`src/rtl/mem_copy_engine.sv`:
```
// Block copy / constant fill engine that masters the data memory port while the CPU stalls.
// Copy alternates READ and WRITE around the memory's one-cycle synchronous read.
module mem_copy_engine #(
  parameter int unsigned ADDR_LIMIT = 4096,
  parameter int unsigned LEN_W      = 11
) (
  input  logic             clk,
  input  logic             reset,
  input  logic             start,
  input  logic             fill_mode,
  input  logic [31:0]      src_addr,
  input  logic [31:0]      dst_addr,
  input  logic [LEN_W-1:0] len,
  input  logic [31:0]      fill_value,
  output logic             busy,
  output logic             done,
  output logic             error,
  output logic             mem_write,
  output logic [31:0]      address,
  output logic [31:0]      write_data,
  input  logic [31:0]      read_data
);

  localparam int unsigned CW = 33;

  typedef enum logic [1:0] {IDLE, READ, WRITE, DONE} state_t;

  state_t           r_state;
  state_t           w_next;
  logic [31:0]      r_src_ptr;
  logic [31:0]      r_dst_ptr;
  logic [31:0]      r_fill_value;
  logic [LEN_W-1:0] r_remaining;
  logic             r_fill_mode;
  logic             r_error;

  logic [CW-1:0]    w_src_end;
  logic [CW-1:0]    w_dst_end;
  logic             w_misaligned;
  logic             w_bad;
  logic             w_accept;

  // Range checks in 33 bits so a request can never wrap the 32-bit address space.
  assign w_src_end    = CW'(src_addr) + (CW'(len) << 2);
  assign w_dst_end    = CW'(dst_addr) + (CW'(len) << 2);
  assign w_misaligned = (dst_addr[1:0] != 2'b00) || (!fill_mode && (src_addr[1:0] != 2'b00));
  assign w_bad        = w_misaligned
                     || (w_dst_end > CW'(ADDR_LIMIT))
                     || (!fill_mode && (w_src_end > CW'(ADDR_LIMIT)));
  assign w_accept     = (r_state == IDLE) && start;
  assign error        = r_error;

  always_ff @(posedge clk) begin
    if (reset) begin
      r_state      <= IDLE;
      r_src_ptr    <= '0;
      r_dst_ptr    <= '0;
      r_fill_value <= '0;
      r_remaining  <= '0;
      r_fill_mode  <= 1'b0;
      r_error      <= 1'b0;
    end else begin
      r_state <= w_next;
      if (w_accept) begin
        r_src_ptr    <= src_addr;
        r_dst_ptr    <= dst_addr;
        r_remaining  <= len;
        r_fill_mode  <= fill_mode;
        r_fill_value <= fill_value;
        r_error      <= w_bad;
      end else if (r_state == WRITE) begin
        r_src_ptr   <= r_src_ptr + 32'd4;
        r_dst_ptr   <= r_dst_ptr + 32'd4;
        r_remaining <= r_remaining - LEN_W'(1);
      end
    end
  end

  // Next state and memory-port decode; copy data flows straight from read_data.
  always_comb begin
    w_next     = r_state;
    busy       = 1'b0;
    done       = 1'b0;
    mem_write  = 1'b0;
    address    = '0;
    write_data = '0;
    case (r_state)
      IDLE: begin
        if (start) begin
          if (w_bad || (len == '0)) begin
            w_next = DONE;
          end else if (fill_mode) begin
            w_next = WRITE;
          end else begin
            w_next = READ;
          end
        end
      end
      READ: begin
        busy    = 1'b1;
        address = r_src_ptr;
        w_next  = WRITE;
      end
      WRITE: begin
        busy       = 1'b1;
        mem_write  = 1'b1;
        address    = r_dst_ptr;
        write_data = r_fill_mode ? r_fill_value : read_data;
        if (r_remaining == LEN_W'(1)) begin
          w_next = DONE;
        end else if (r_fill_mode) begin
          w_next = WRITE;
        end else begin
          w_next = READ;
        end
      end
      DONE: begin
        done   = 1'b1;
        w_next = IDLE;
      end
      default: w_next = IDLE;
    endcase
  end

endmodule
```
`config.mk`:
```
export PLATFORM = asap7
export DESIGN_NAME = mem_copy_engine
export DESIGN_NICKNAME = d
export VERILOG_FILES = /design/src/rtl/mem_copy_engine.sv
export SDC_FILE = /design/constraint.sdc
export NUM_CORES = 1
export LEC_CHECK = 0
export CAP_MARGIN = 20
export CORE_MARGIN = 2
export CORE_UTILIZATION = 30
export CORNER = BC
export CTS_CLUSTER_DIAMETER = 10
export DETAILED_ROUTE_END_ITERATION = 10
export DONT_BUFFER_PORTS = 1
export PLACE_DENSITY_LB_ADDON = 0.08
export SLEW_MARGIN = 20
export SYNTH_ARGS = -nofsm -noshare
export SYNTH_HDL_FRONTEND = slang
export SYNTH_SLANG_ARGS = --single-unit
```
`constraint.sdc`:
```
# times in ps, capacitances in fF
create_clock -name clk -period 610 [get_ports clk]
set_input_delay 122 -clock clk [delete_from_list [all_inputs] [get_ports clk]]
set_output_delay 122 -clock clk [all_outputs]
set_load 2 [all_outputs]
```
# Word level (Yosys, flattened, before mapping)
# Index checks and enable logic that the tools add are counted.
[word_totals] ff_bits=111 latchBits=0 ramBits=0 mem_bits_ro=0 inputBits=143 out_inout_bits=68 mem_count=0
[classes] add_sub_neg=5 mul=0 n_div=0 order_cmp=2 eq_ne=5 shifts=0 mux=18 bitwise=0 reduce_logical=14
[ops] op="32-bit two-way mux" count=6
[ops] op="32-bit by 13-bit adder with 33-bit output" count=2
[ops] op="33-bit by 13-bit > comparator with 1-bit output, second input constant" count=2
[ops] op="32-bit by 3-bit adder with 32-bit output, second input constant" count=2
[ops] op="32-bit case mux with 2 select lines" count=1
[ops] op="11-bit two-way mux" count=2
[ops] op="11-bit by 1-bit == test with 1-bit output, second input constant" count=1
[ops] op="11-bit zero test" count=1
[ops] op="11-bit by 1-bit subtractor with 11-bit output, second input constant" count=1
[ops] op="2-bit two-way mux" count=5
[ops] op="2-bit case mux with 4 select lines" count=1
[ops] op="2-bit nonzero test" count=3
[ops] op="2-bit == test, second input constant" count=2
[ops] op="1-bit logical OR" count=4
[ops] op="1-bit logical AND" count=3
[ops] op="1-bit two-way mux" count=3
[ops] op="2-bit by 1-bit == test with 1-bit output, second input constant" count=1
[ops] op="2-bit zero test" count=1
[ops] op="2-bit inequality test, second input constant" count=1
[ops] op="2-bit OR reduction" count=1
[ops] op="1-bit zero test" count=1

# Depth between registers and ports, before layout
# Gate-level depths: netlist (run 1).
[depth] depth_word=9 ltp_mapped=15 ltp_nobuf=14

# Least setup slack after synthesis (run 1)
# No wires, ideal clock.
[synth_path] path_type="input to register" startpoint="input port len[1]" endpoint="register r_state[0]" t_arrival_ps=401.4 t_required_ps=597.7 path_slack_ps=196.3 stages=15 path_cell_list="BUFx2 AO21x1 AND2x2 INVx1 FAx1 AO21x1 AO221x1 AO221x1 OA211x2 XNOR2x2 AO32x1 AND5x1 AND2x2 AO21x1 AOI211x1"
[synth_via] elab_chain_len=8 word_cells_on_any_way=12
[synth_rtl] item="start: declaration" line="13" source="input logic [LEN_W-1:0] len,"
[synth_rtl] item="32-bit by 13-bit adder with 33-bit output (on tied branches)" line="45, 44"
[synth_rtl] item="33-bit by 13-bit > comparator with 1-bit output (on tied branches)" line="48, 49"
[synth_rtl] item="1-bit logical OR or 1-bit logical AND (tied branches)" line="48, 49"
[synth_rtl] item="1-bit logical OR" line="49" source="|| (!fill_mode && (w_src_end > CW'(ADDR_LIMIT)));"
[synth_rtl] item="1-bit logical OR *" line="90" source="if (w_bad || (len == '0)) begin"
[synth_rtl] item="2-bit two-way mux *" line="90"
[synth_rtl] item="2-bit two-way mux *" line="89" source="if (start) begin"
[synth_rtl] item="2-bit case mux with 4 select lines *" line="87" source="case (r_state)"
[synth_rtl] item="end signal: assignment" line="63" source="r_state <= w_next;"
[synth_rtl] item="end: declaration" line="28" source="state_t r_state;"
# Mark *: on every way between the ends. The rest lies on a longest branch, timed or not. The select of a mux whose other input is x is not followed.
# A chain may end at the register's enable or synchronous reset.

# Worst setup path in the final report (run 1)
[layout_path] startpoint="register r_state[1]" endpoint="output port address[12]"
[layout_via] elab_chain_len=2 word_cells_on_any_way=3
[layout_rtl] item="2-bit == test or 2-bit by 1-bit == test with 1-bit output (tied branches)" line="87"
[layout_rtl] item="32-bit case mux with 2 select lines *" line="87"
[layout_rtl] item="end: declaration" line="19" source="output logic [31:0] address,"
# Mark *: on every way between the ends. The rest lies on a longest branch, timed or not.

==> results of run 1 <==
-- worst max-delay path by stage --
stage / startpoint / end / slack, ps / cells past startpoint
3_3_place_gp: r_state[1]$_SDFFE_PP0P_ / r_remaining[10]$_SDFFE_PP0P_ / 198 / 9
5_1_grt: r_state[1]$_SDFFE_PP0P_ / address[12] / 109 / 4
4_1_cts: r_state[1]$_SDFFE_PP0P_ / address[14] / 144 / 4
6_report: r_state[1]$_SDFFE_PP0P_ / address[12] / 120 / 4
2_1_floorplan: len[1] / r_state[0]$_SDFFE_PP0P_ / 196 / 15
3_5_place_dp: len[0] / r_state[1]$_SDFFE_PP0P_ / 198 / 14
-- routing by layer --
| layer | part of all wire [%] | vias to the layer above |
|---|---|---|
| M1 | - | 3897 |
| M2 | 37 | 5849 |
| M3 | 45 | 590 |
| M4 | 12 | 173 |
| M5 | 6.0 | 2 |
| M6 | 0 | 0 |
| M7 | 0 | - |
-- layout by cell type (no fill, tap or decap), drive strengths merged, types with 20 or more instances in the layout --
| master | Yosys | layout |
|---|---|---|
| OAI22 | 32 | 32 |
| OA21 | 112 | 112 |
| AO32 | 51 | 51 |
| XOR2 | 32 | 32 |
| OA211 | 86 | 86 |
| AND2 | 48 | 48 |
| INV | 64 | 66 |
| OR4 | 21 | 21 |
| AO21 | 53 | 53 |
| OR3 | 33 | 33 |
| NOR2 | 72 | 72 |
| AND3 | 35 | 35 |
| DFFHQN | 111 | 111 |
| NAND2 | 95 | 95 |
| AND4 | 20 | 20 |
-- power by group --
group / internal, W / switching, W / total [W]
combinational: 0.000163 / 0.000160 / 0.000323
clock: 0.0000484 / 0.000120 / 0.000168
sequential: 0.000318 / 0.0000401 / 0.000358
total: 0.000530 / 0.000320 / 0.000850
-- worst max-delay path, cell delays in order, from the launching register on --
cell,delay [ps]
DFFHQNx1,59
INVx1,32
NAND2x2,59
BUFx3,48
OAI22x1,40
-- kinds of logic (layout without fill, tap and decap cells) --
family | Yosys count | after routing | synth area share (%)
buffers and inverters | 150 | 89 | 6.917
xor gates and xnor gates | 48 | 48 | 5.862
and+or+nand+nor | 372 | 372 | 26.11
DFF | 111 | 111 | 24.65
AOI/OAI and AO/OA | 401 | 401 | 35.51
adders and majority gates | 9 | 9 | 0.9548
-- synthesized netlist by cell type, drive strengths merged --
cell type	count
AND2	48
AND3	35
AND4	20
AND5	9
AO21	53
AO211	3
AO22	6
AO221	12
AO222	1
AO31	4
AO32	51
AOI21	14
AOI211	6
AOI221	1
BUF	86
DFFHQN	111
FA	1
INV	64
MAJ	8
NAND2	95
NAND3	2
NOR2	72
NOR3	5
OA21	112
OA211	86
OA22	1
OA221	1
OA31	2
OAI21	16
OAI22	32
OR2	19
OR3	33
OR4	21
OR5	13
XNOR2	16
XOR2	32
-- registers in the layout, indices dropped and copies added (netlist names) --
signal,flops
r_state,2
r_fill_value,32
error,1
r_remaining,11
r_src_ptr,32
r_fill_mode,1
r_dst_ptr,32
-- per-stage QoR --
stage                     instances  instance area, µm²  total power [W]  setup WS [ps]  hold WS [ps]
after floorplan                1091               131.3        0.0006603          196.3         47.73
after global placement         1164               130.2        0.0006925          197.5         51.81
after detailed placement       1164               130.2        0.0006904          198.4         52.16
after CTS                      1180               133.0        0.0008550          144.3         52.71
after global routing           1182               133.6        0.0008808          109.4         55.03
final                          1182               133.6        0.0008498          120.0         53.21
-- cell type report --
| cell class | instances | area, µm² | share of cell area, % |
|---|---|---|---|
| multi-input cells | 830 | 89.94 | 67.32 |
| flip-flops and latches | 111 | 32.37 | 24.23 |
| well taps | 152 | 4.432 | 3.317 |
| repair buffers | 9 | 1.254 | 0.9385 |
| clock buffers | 9 | 0.9185 | 0.6875 |
| clock inverters | 7 | 1.852 | 1.386 |
| inverters | 64 | 2.843 | 2.128 |
==> metrics, run 1 <==
final setup skew 5.651 ps; crit path time final 490.0 ps; worst slew pin tran 237.8 ps; Worst setup EP type output port; FF-to-FF Start r_state[1]$_SDFFE_PP0P_; Setup Fix Bufs, Post-CTS 0; clock sinks 111; clock tree buffer depth 2; CP Class flip-flop to output port; largest net degree at the start of global routing 78; CTS resizes 0; synth top area cells DFFHQNx1 25%, OA21x2 8.7%, OA211x2 7.6%; core area 427.7 µm²; Final period util 80.32%; hold_buf cts 0; clk slew on worst S/H paths 28 ps; fill count 2028; area leader, netlist DFFHQNx1; post-synthesis cell count 1091; I/O pin count 211; initial core utilization 30.70%; M4 WL 505 µm; RSZ-0062 raised after global routing false; drt first-iter violations 235; Synthesized Nets 1235; VDD IR max 0.001677 V; global-route wire length before repair 5982 µm; share of layout cells above drive strength 1 35.24%; CTS Buf Count 9; Avg Cell Area, Syn 0.1204 µm²; M2 usage 16.38%; CP Launch Type flip-flop; die height 24.92 µm; Total GRT Usage 7.974%; Worst EP arrival 368 ps; hold path cells 2; DP HPWL 3180 µm; synthesized area 131.3 µm²; Ant. Diodes 0; FMAX 2041 MHz; Setup-failing EPs final 0; Die X 24.92 µm; Worst R2R End r_remaining[10]$_SDFFE_PP0P_; GR Util M3 14.90%; PortBufs 0; Avg WL per Cell 3.627 µm; Site Rows 76; HP Class flip-flop to flip-flop; number of global-route vias before repair 9161; Layout Nets 1169; Overflow after GRT 0; worst reg-to-reg setup slack 171 ps; Power per Cell Area 6360 nW/µm²; grt peak-use layer M2; P&R area growth vs syn 1.743%; M3 wire len 1934 µm; Vias 10510; Via-to-Cell Ratio 8.893; final WL 4287 µm; status complete, no violations; fin. max-slew vios 0; register area share after synthesis 24.65%; Core Util, Final 31.24%; M2 WL 1587 µm; area share of the largest cell type after synthesis 24.65%; Lkg Pwr 81.97 nW; DRT Pass-1 Iters 4; Final Hold Viols 0; hold wc startpoint r_remaining[2]$_SDFFE_PP0P_; synth warn 1; GPL Wtd Cong 0.5647; Slew HR 25.68%; WP data required 488 ps; #FFs+latches synth 111; Worst Path Max Fanout 54; max_cap viols 0; CTS tree built; Unique masters post-synth 37; Root Driver BUFx4; number of cells on the worst reg-to-reg path 9; DR DRC count 0; antenna viol nets, final 0; die area 621.1 µm²; Clock Latency Late Sink 58 ps; M4 Usage GRT 5.091%; worst hold endpoint r_remaining[2]$_SDFFE_PP0P_; H-tree levels 3; Sum Neg Setup Slack 0 ps
(Power assumes the default switching activity.)
==> inputs of run 2 (changes only) <==
==> constraint.sdc (replaced) <==
# times in ps, capacitances in fF
create_clock -name clk -period 440 [get_ports clk]
set_input_delay 88 -clock clk [delete_from_list [all_inputs] [get_ports clk]]
set_output_delay 88 -clock clk [all_outputs]
set_load 2 [all_outputs]
==> metrics, run 2 (synthesis gave the netlist of run 1 again) <==
antenna viol nets, final 0 (unchanged); Setup-failing EPs final 0 (unchanged); clock tree buffer depth 2 (unchanged); fin. max-slew vios 0 (unchanged); DRT Pass-1 Iters 4 (unchanged); worst slew pin tran 230.8 ps (-7.068 ps); clk slew on worst S/H paths 27 ps (about the same); GPL Wtd Cong 0.5661 (+0.25%); fill count 2025 (-0.15%); worst reg-to-reg setup slack 67 ps (-104 ps); hold slack 31.49 ps (-21.72 ps); HP Class input port to flip-flop; Multi-input gate area 89.94 µm² (unchanged); Sum Neg Setup Slack 0 ps (unchanged); Avg WL per Cell 3.623 µm (-0.12%); WP data required 352 ps (-136 ps); P&R area growth vs syn 1.687% (about the same); die height 24.92 µm (unchanged); Worst setup EP type output port; I/O pin count 211 (unchanged); largest registers r_dst_ptr: 32 flops, r_fill_value: 32 flops, r_src_ptr: 32 flops; DP HPWL 3215 µm (+1.1%); Final Hold Viols 0 (unchanged); Slew HR 27.89% (+2.2 points); status complete, no violations; Vias 10660 (+1.4%); initial core utilization 30.70% (unchanged); Power per Cell Area 9112 nW/µm² (+43%); commonest non-fill, non-tap cell in the layout OA21x2; die area 621.1 µm² (unchanged); Clock Latency Late Sink 56 ps (-3 ps); CP Launch Type flip-flop; most frequent cells in the layout 112 x OA21x2, 111 x DFFHQNx1, 94 x NAND2x1; Lkg Pwr 82.66 nW (+0.84%); core area 427.7 µm² (unchanged); Setup Fix Bufs, Post-CTS 0 (unchanged); register area 32.37 µm² (unchanged); post-place setup slack 64.19 ps (-134.2 ps); FMAX 2488 MHz; Die X 24.92 µm (unchanged); Via-to-Cell Ratio 8.982 (+1.0%); max_cap viols 0 (unchanged); RSZ-0062 raised after global routing false; PortBufs 0 (unchanged); Setup WS post-layout 38.08 ps (-81.96 ps); Total GRT Usage 8.024% (+0.050 points); Worst EP arrival 314 ps (-54 ps); clock sinks 111 (unchanged); number of global-route vias before repair 9254 (+1.0%); CTS tree built; global-route wire length before repair 6022 µm (+0.67%); M3 wire len 1902 µm (-1.7%); largest net degree at the start of global routing 82 (+5.1%); DR DRC count 0 (unchanged); max incr delay on CP 62 ps (+3 ps); Ant. Diodes 0 (unchanged); Worst Path Max Fanout 81 (+50%); Site Rows 76 (unchanged); Layout Nets 1174 (+0.43%); crit-path cells INVx1 -> NAND2x2 -> BUFx6f -> OAI22x1; final WL 4300 µm (+0.30%); VDD IR max 0.003628 V (+120%); M2 WL 1599 µm (+0.76%); Final period util 91.35%; Root Driver BUFx4; Core Util, Final 31.22% (about the same); M4 WL 510 µm (+0.99%); CP Class flip-flop to output port; Slowest-stage cell, CP DFFHQNx1; share of layout cells above drive strength 1 35.56% (+0.31 points); Crit path buffers/inverters 2 (unchanged); H-tree levels 3 (unchanged); CTS resizes 0 (unchanged); drt first-iter violations 347 (+48%); Total Power 0.001217 W (+43%); hold_buf cts 0 (unchanged); Overflow after GRT 0 (unchanged); delay-heaviest family, CP buffers and inverters; final setup skew 4.256 ps (-1.396 ps); crit path time final 401.9 ps; CTS Buf Count 9 (unchanged)
[run 2: cell types whose count changed in the layout (fill, tap and decap cells not counted), moves of 2 or more]
cell / before / now
BUFx6f: 0 / 2
BUFx3: 7 / 12
BUFx24: 0 / 2
CKINVDCx5p33: 3 / 1
BUFx16f: 2 / 0
INVx6: 1 / 3
[run 2: worst paths after layout]
path	from	endpoint	cells after the start
min	reset	r_src_ptr[28]$_SDFFE_PP0P_	1
max	r_state[1]$_SDFFE_PP0P_	address[3]	4
min reg2reg	r_fill_mode$_SDFFE_PP0P_	r_state[0]$_SDFFE_PP0P_	2
max reg2reg	r_dst_ptr[3]$_SDFFE_PP0P_	r_dst_ptr[31]$_SDFFE_PP0P_	10
[run 2: final cells by class]
type	count	share of cell area, %
tap	152	3.319
clock buffer	11	1.343
multi-input combinational	830	67.35
timing repair buffer	14	1.004
inverter	64	2.129
clock inverter	5	0.6114
sequential	111	24.24
[run 2: worst reg2reg max path, stage by stage (launching register included)]
cell,delay [ps]
DFFHQNx1,57
OR4x1,43
OR5x1,44
OR5x1,48
OR3x1,32
OR3x1,29
OR4x1,33
OR3x1,29
OA211x2,26
AO21x1,16
OA21x2,16
[run 2: routing by layer]
layer | vias to the layer above | track usage (%) | share of wire [%]
M7 | - | 0 | 0
M6 | 0 | 0 | 0
M5 | 0 | 3.230 | 6.7
M4 | 189 | 5.085 | 12
M3 | 625 | 14.66 | 44
M2 | 5941 | 16.64 | 37
M1 | 3907 | - | -
[run 2: power breakdown]
group,leakage (nW),switching [W],internal (W),total (W)
Sequential,18.0,0.0000526,0.000441,0.000493
Clock,2.12,0.000158,0.000122,0.000280
Combinational,62.5,0.000225,0.000219,0.000443
[run 2: metrics by stage]
stage / instance area, µm² / instances
final: 133.5 / 1187
after global routing: 133.5 / 1187
after CTS: 133.5 / 1187
after detailed placement: 130.9 / 1171
after global placement: 130.9 / 1171
after floorplan: 131.3 / 1091
==> inputs of run 3 (changes only) <==
--- a/config.mk
+++ b/config.mk
@@ -13,6 +13,7 @@
 export DETAILED_ROUTE_END_ITERATION = 10
 export DONT_BUFFER_PORTS = 1
 export PLACE_DENSITY_LB_ADDON = 0.08
+export SKIP_LAST_GASP = 1
 export SLEW_MARGIN = 20
 export SYNTH_ARGS = -nofsm -noshare
 export SYNTH_HDL_FRONTEND = slang
==> constraint.sdc (replaced) <==
# times in ps, capacitances in fF
create_clock -name clk -period 350 [get_ports clk]
set_input_delay 70 -clock clk [delete_from_list [all_inputs] [get_ports clk]]
set_output_delay 70 -clock clk [all_outputs]
set_load 2 [all_outputs]
==> metrics, run 3 (synthesis gave the netlist of run 1 again) <==
status complete, no violations; I/O pin count 211 (unchanged); VDD IR max 0.002775 V (-24%); largest net degree at the start of global routing 66 (-20%); CTS tree built; Setup crit start r_dst_ptr[2]$_SDFFE_PP0P_; Cells after DPL 1200 (+2.5%); Worst setup EP type flip-flop; post-route insts no fill 1218 (+2.6%); Final Hold Viols 0 (unchanged); CP Launch Type flip-flop; clock sinks 111 (unchanged); WP data required 404 ps (+52 ps); DRT Pass-1 Iters 4 (unchanged); fin. max-slew vios 0 (unchanged); worst slew pin tran 162.6 ps (-68.18 ps); Layout Nets 1205 (+2.6%); Clock Latency Late Sink 55 ps (about the same); CTS Buf Count 9 (unchanged); largest registers r_dst_ptr: 32 flops, r_fill_value: 32 flops, r_src_ptr: 32 flops; final WL 4314 µm (+0.33%); H-tree levels 3 (unchanged); max_cap viols 0 (unchanged); post-place setup slack -3.926 ps (-68.12 ps); clk slew on worst S/H paths 27 ps (about the same); core area 427.7 µm² (unchanged); commonest non-fill, non-tap cell in the layout OA21x2; Worst EP arrival 393 ps (+79 ps); initial core utilization 30.70% (unchanged); Root Driver BUFx4; Power per Cell Area 10870 nW/µm² (+19%); die area 621.1 µm² (unchanged); Vias 10650 (-0.10%); Setup WS post-layout 11.27 ps (-26.81 ps); die height 24.92 µm (unchanged); Setup-failing EPs final 0 (unchanged); FF-to-FF Start r_dst_ptr[2]$_SDFFE_PP0P_; Worst Path Max Fanout 6 (-93%); DR DRC count 0 (unchanged); Overflow after GRT 0 (unchanged); Worst R2R End r_dst_ptr[31]$_SDFFE_PP0P_; clock tree buffer depth 2 (unchanged); number of cells on the worst reg-to-reg path 10 (unchanged); DP HPWL 3293 µm (+2.4%); hold_buf cts 0 (unchanged); crit path capture r_dst_ptr[31]$_SDFFE_PP0P_; global-route wire length before repair 6092 µm (+1.2%); Slew HR 49.19% (+21 points); CP Class flip-flop to flip-flop; PortBufs 0 (unchanged); Final period util 96.78%; FMAX 2952 MHz; Via-to-Cell Ratio 8.745 (-2.6%); final setup skew 4.201 ps (-0.05431 ps); RSZ-0062 raised after global routing false; GPL Wtd Cong 0.5686 (+0.44%); HP Class input port to flip-flop; Lkg Pwr 86.02 nW (+4.1%); most frequent cells in the layout 112 x OA21x2, 110 x DFFHQNx1, 94 x NAND2x1; number of global-route vias before repair 9449 (+2.1%); Die X 24.92 µm (unchanged); antenna viol nets, final 0 (unchanged); Site Rows 76 (unchanged); crit path time final 338.7 ps; Total GRT Usage 8.096% (+0.072 points); worst reg-to-reg setup slack 11 ps (-56 ps); Avg WL per Cell 3.542 µm (-2.2%); P&R area growth vs syn 3.508%; Ant. Diodes 0 (unchanged); drt first-iter violations 241 (-31%); share of layout cells above drive strength 1 37.80% (+2.2 points)
==> run 3: power by group <==
group	total (W)	switching, W	internal [W]
Combinational	0.000575	0.000292	0.000283
Clock	0.000289	0.000192	0.0000965
Sequential	0.000615	0.0000603	0.000554
Total	0.00148	0.000544	0.000934
==> run 3: stage by stage <==
step	cell area (µm²)	TNS, ps	hold WS, ps	total power [W]	util (%)
finish	135.9	0	10.09	0.001478	31.78
global route	135.9	0	4.570	0.001535	31.78
CTS	135.7	0	6.437	0.001493	31.73
detailed placement	133.7	-6.588	52.26	0.001210	31.26
global placement	133.7	-0.3486	52.65	0.001212	31.26
floorplan	131.5	0	47.73	0.001152	-
==> run 3: critical path: stages, from the launching register on <==
cell,delay [ps]
DFFHQNx1,41
OR4x1,32
OR5x2,44
OR5x1,42
OR3x1,27
OR3x1,28
OR4x1,33
OR3x1,29
OA211x2,26
AO21x1,16
OA21x2,16
==> run 3: what timing repair did <==
action                                  CTS  global route
gates cloned                              0             0
setup buffers                             0             2
endpoints found under the setup margin   32            44
resized for setup                         1             3
pin swaps                                 0             1
==> run 3: cell type report <==
| class | count | area [µm²] |
|---|---|---|
| Clock buffer | 10 | 1.152 |
| Clock inverter | 6 | 0.8311 |
| Fill cell | 2045 | 291.8 |
| Inverter | 64 | 2.887 |
| Multi-Input combinational cell | 830 | 89.96 |
| Sequential cell | 111 | 32.38 |
| Tap cell | 152 | 4.432 |
| Timing Repair Buffer | 45 | 4.287 |
==> run 3: how the worst min path moves through the flow <==
stage / slack (ps) / from / endpoint / cells after the start
4_1_cts: 6 / reset / r_src_ptr[28]$_SDFFE_PP0P_ / 1
5_1_grt: 5 / reset / r_src_ptr[28]$_SDFFE_PP0P_ / 1
3_5_place_dp: 52 / r_remaining[2]$_SDFFE_PP0P_ / r_remaining[2]$_SDFFE_PP0P_ / 2
6_report: 10 / reset / r_state[0]$_SDFFE_PP0P_ / 1
3_3_place_gp: 53 / r_remaining[2]$_SDFFE_PP0P_ / r_remaining[2]$_SDFFE_PP0P_ / 2
2_1_floorplan: 48 / r_fill_mode$_SDFFE_PP0P_ / r_state[0]$_SDFFE_PP0P_ / 2
==> run 3: metal layers <==
layer / wire length, µm / GRT usage (%) / part of all wire, % / up-vias
M1: - / - / - / 3969
M2: 1612 / 16.94 / 37 / 5883
M3: 1960 / 15.23 / 45 / 622
M4: 463 / 4.370 / 11 / 173
M5: 269 / 3.274 / 6.2 / 4
M6: 8 / 0 / 0.19 / 0
M7: 0 / 0 / 0 / -
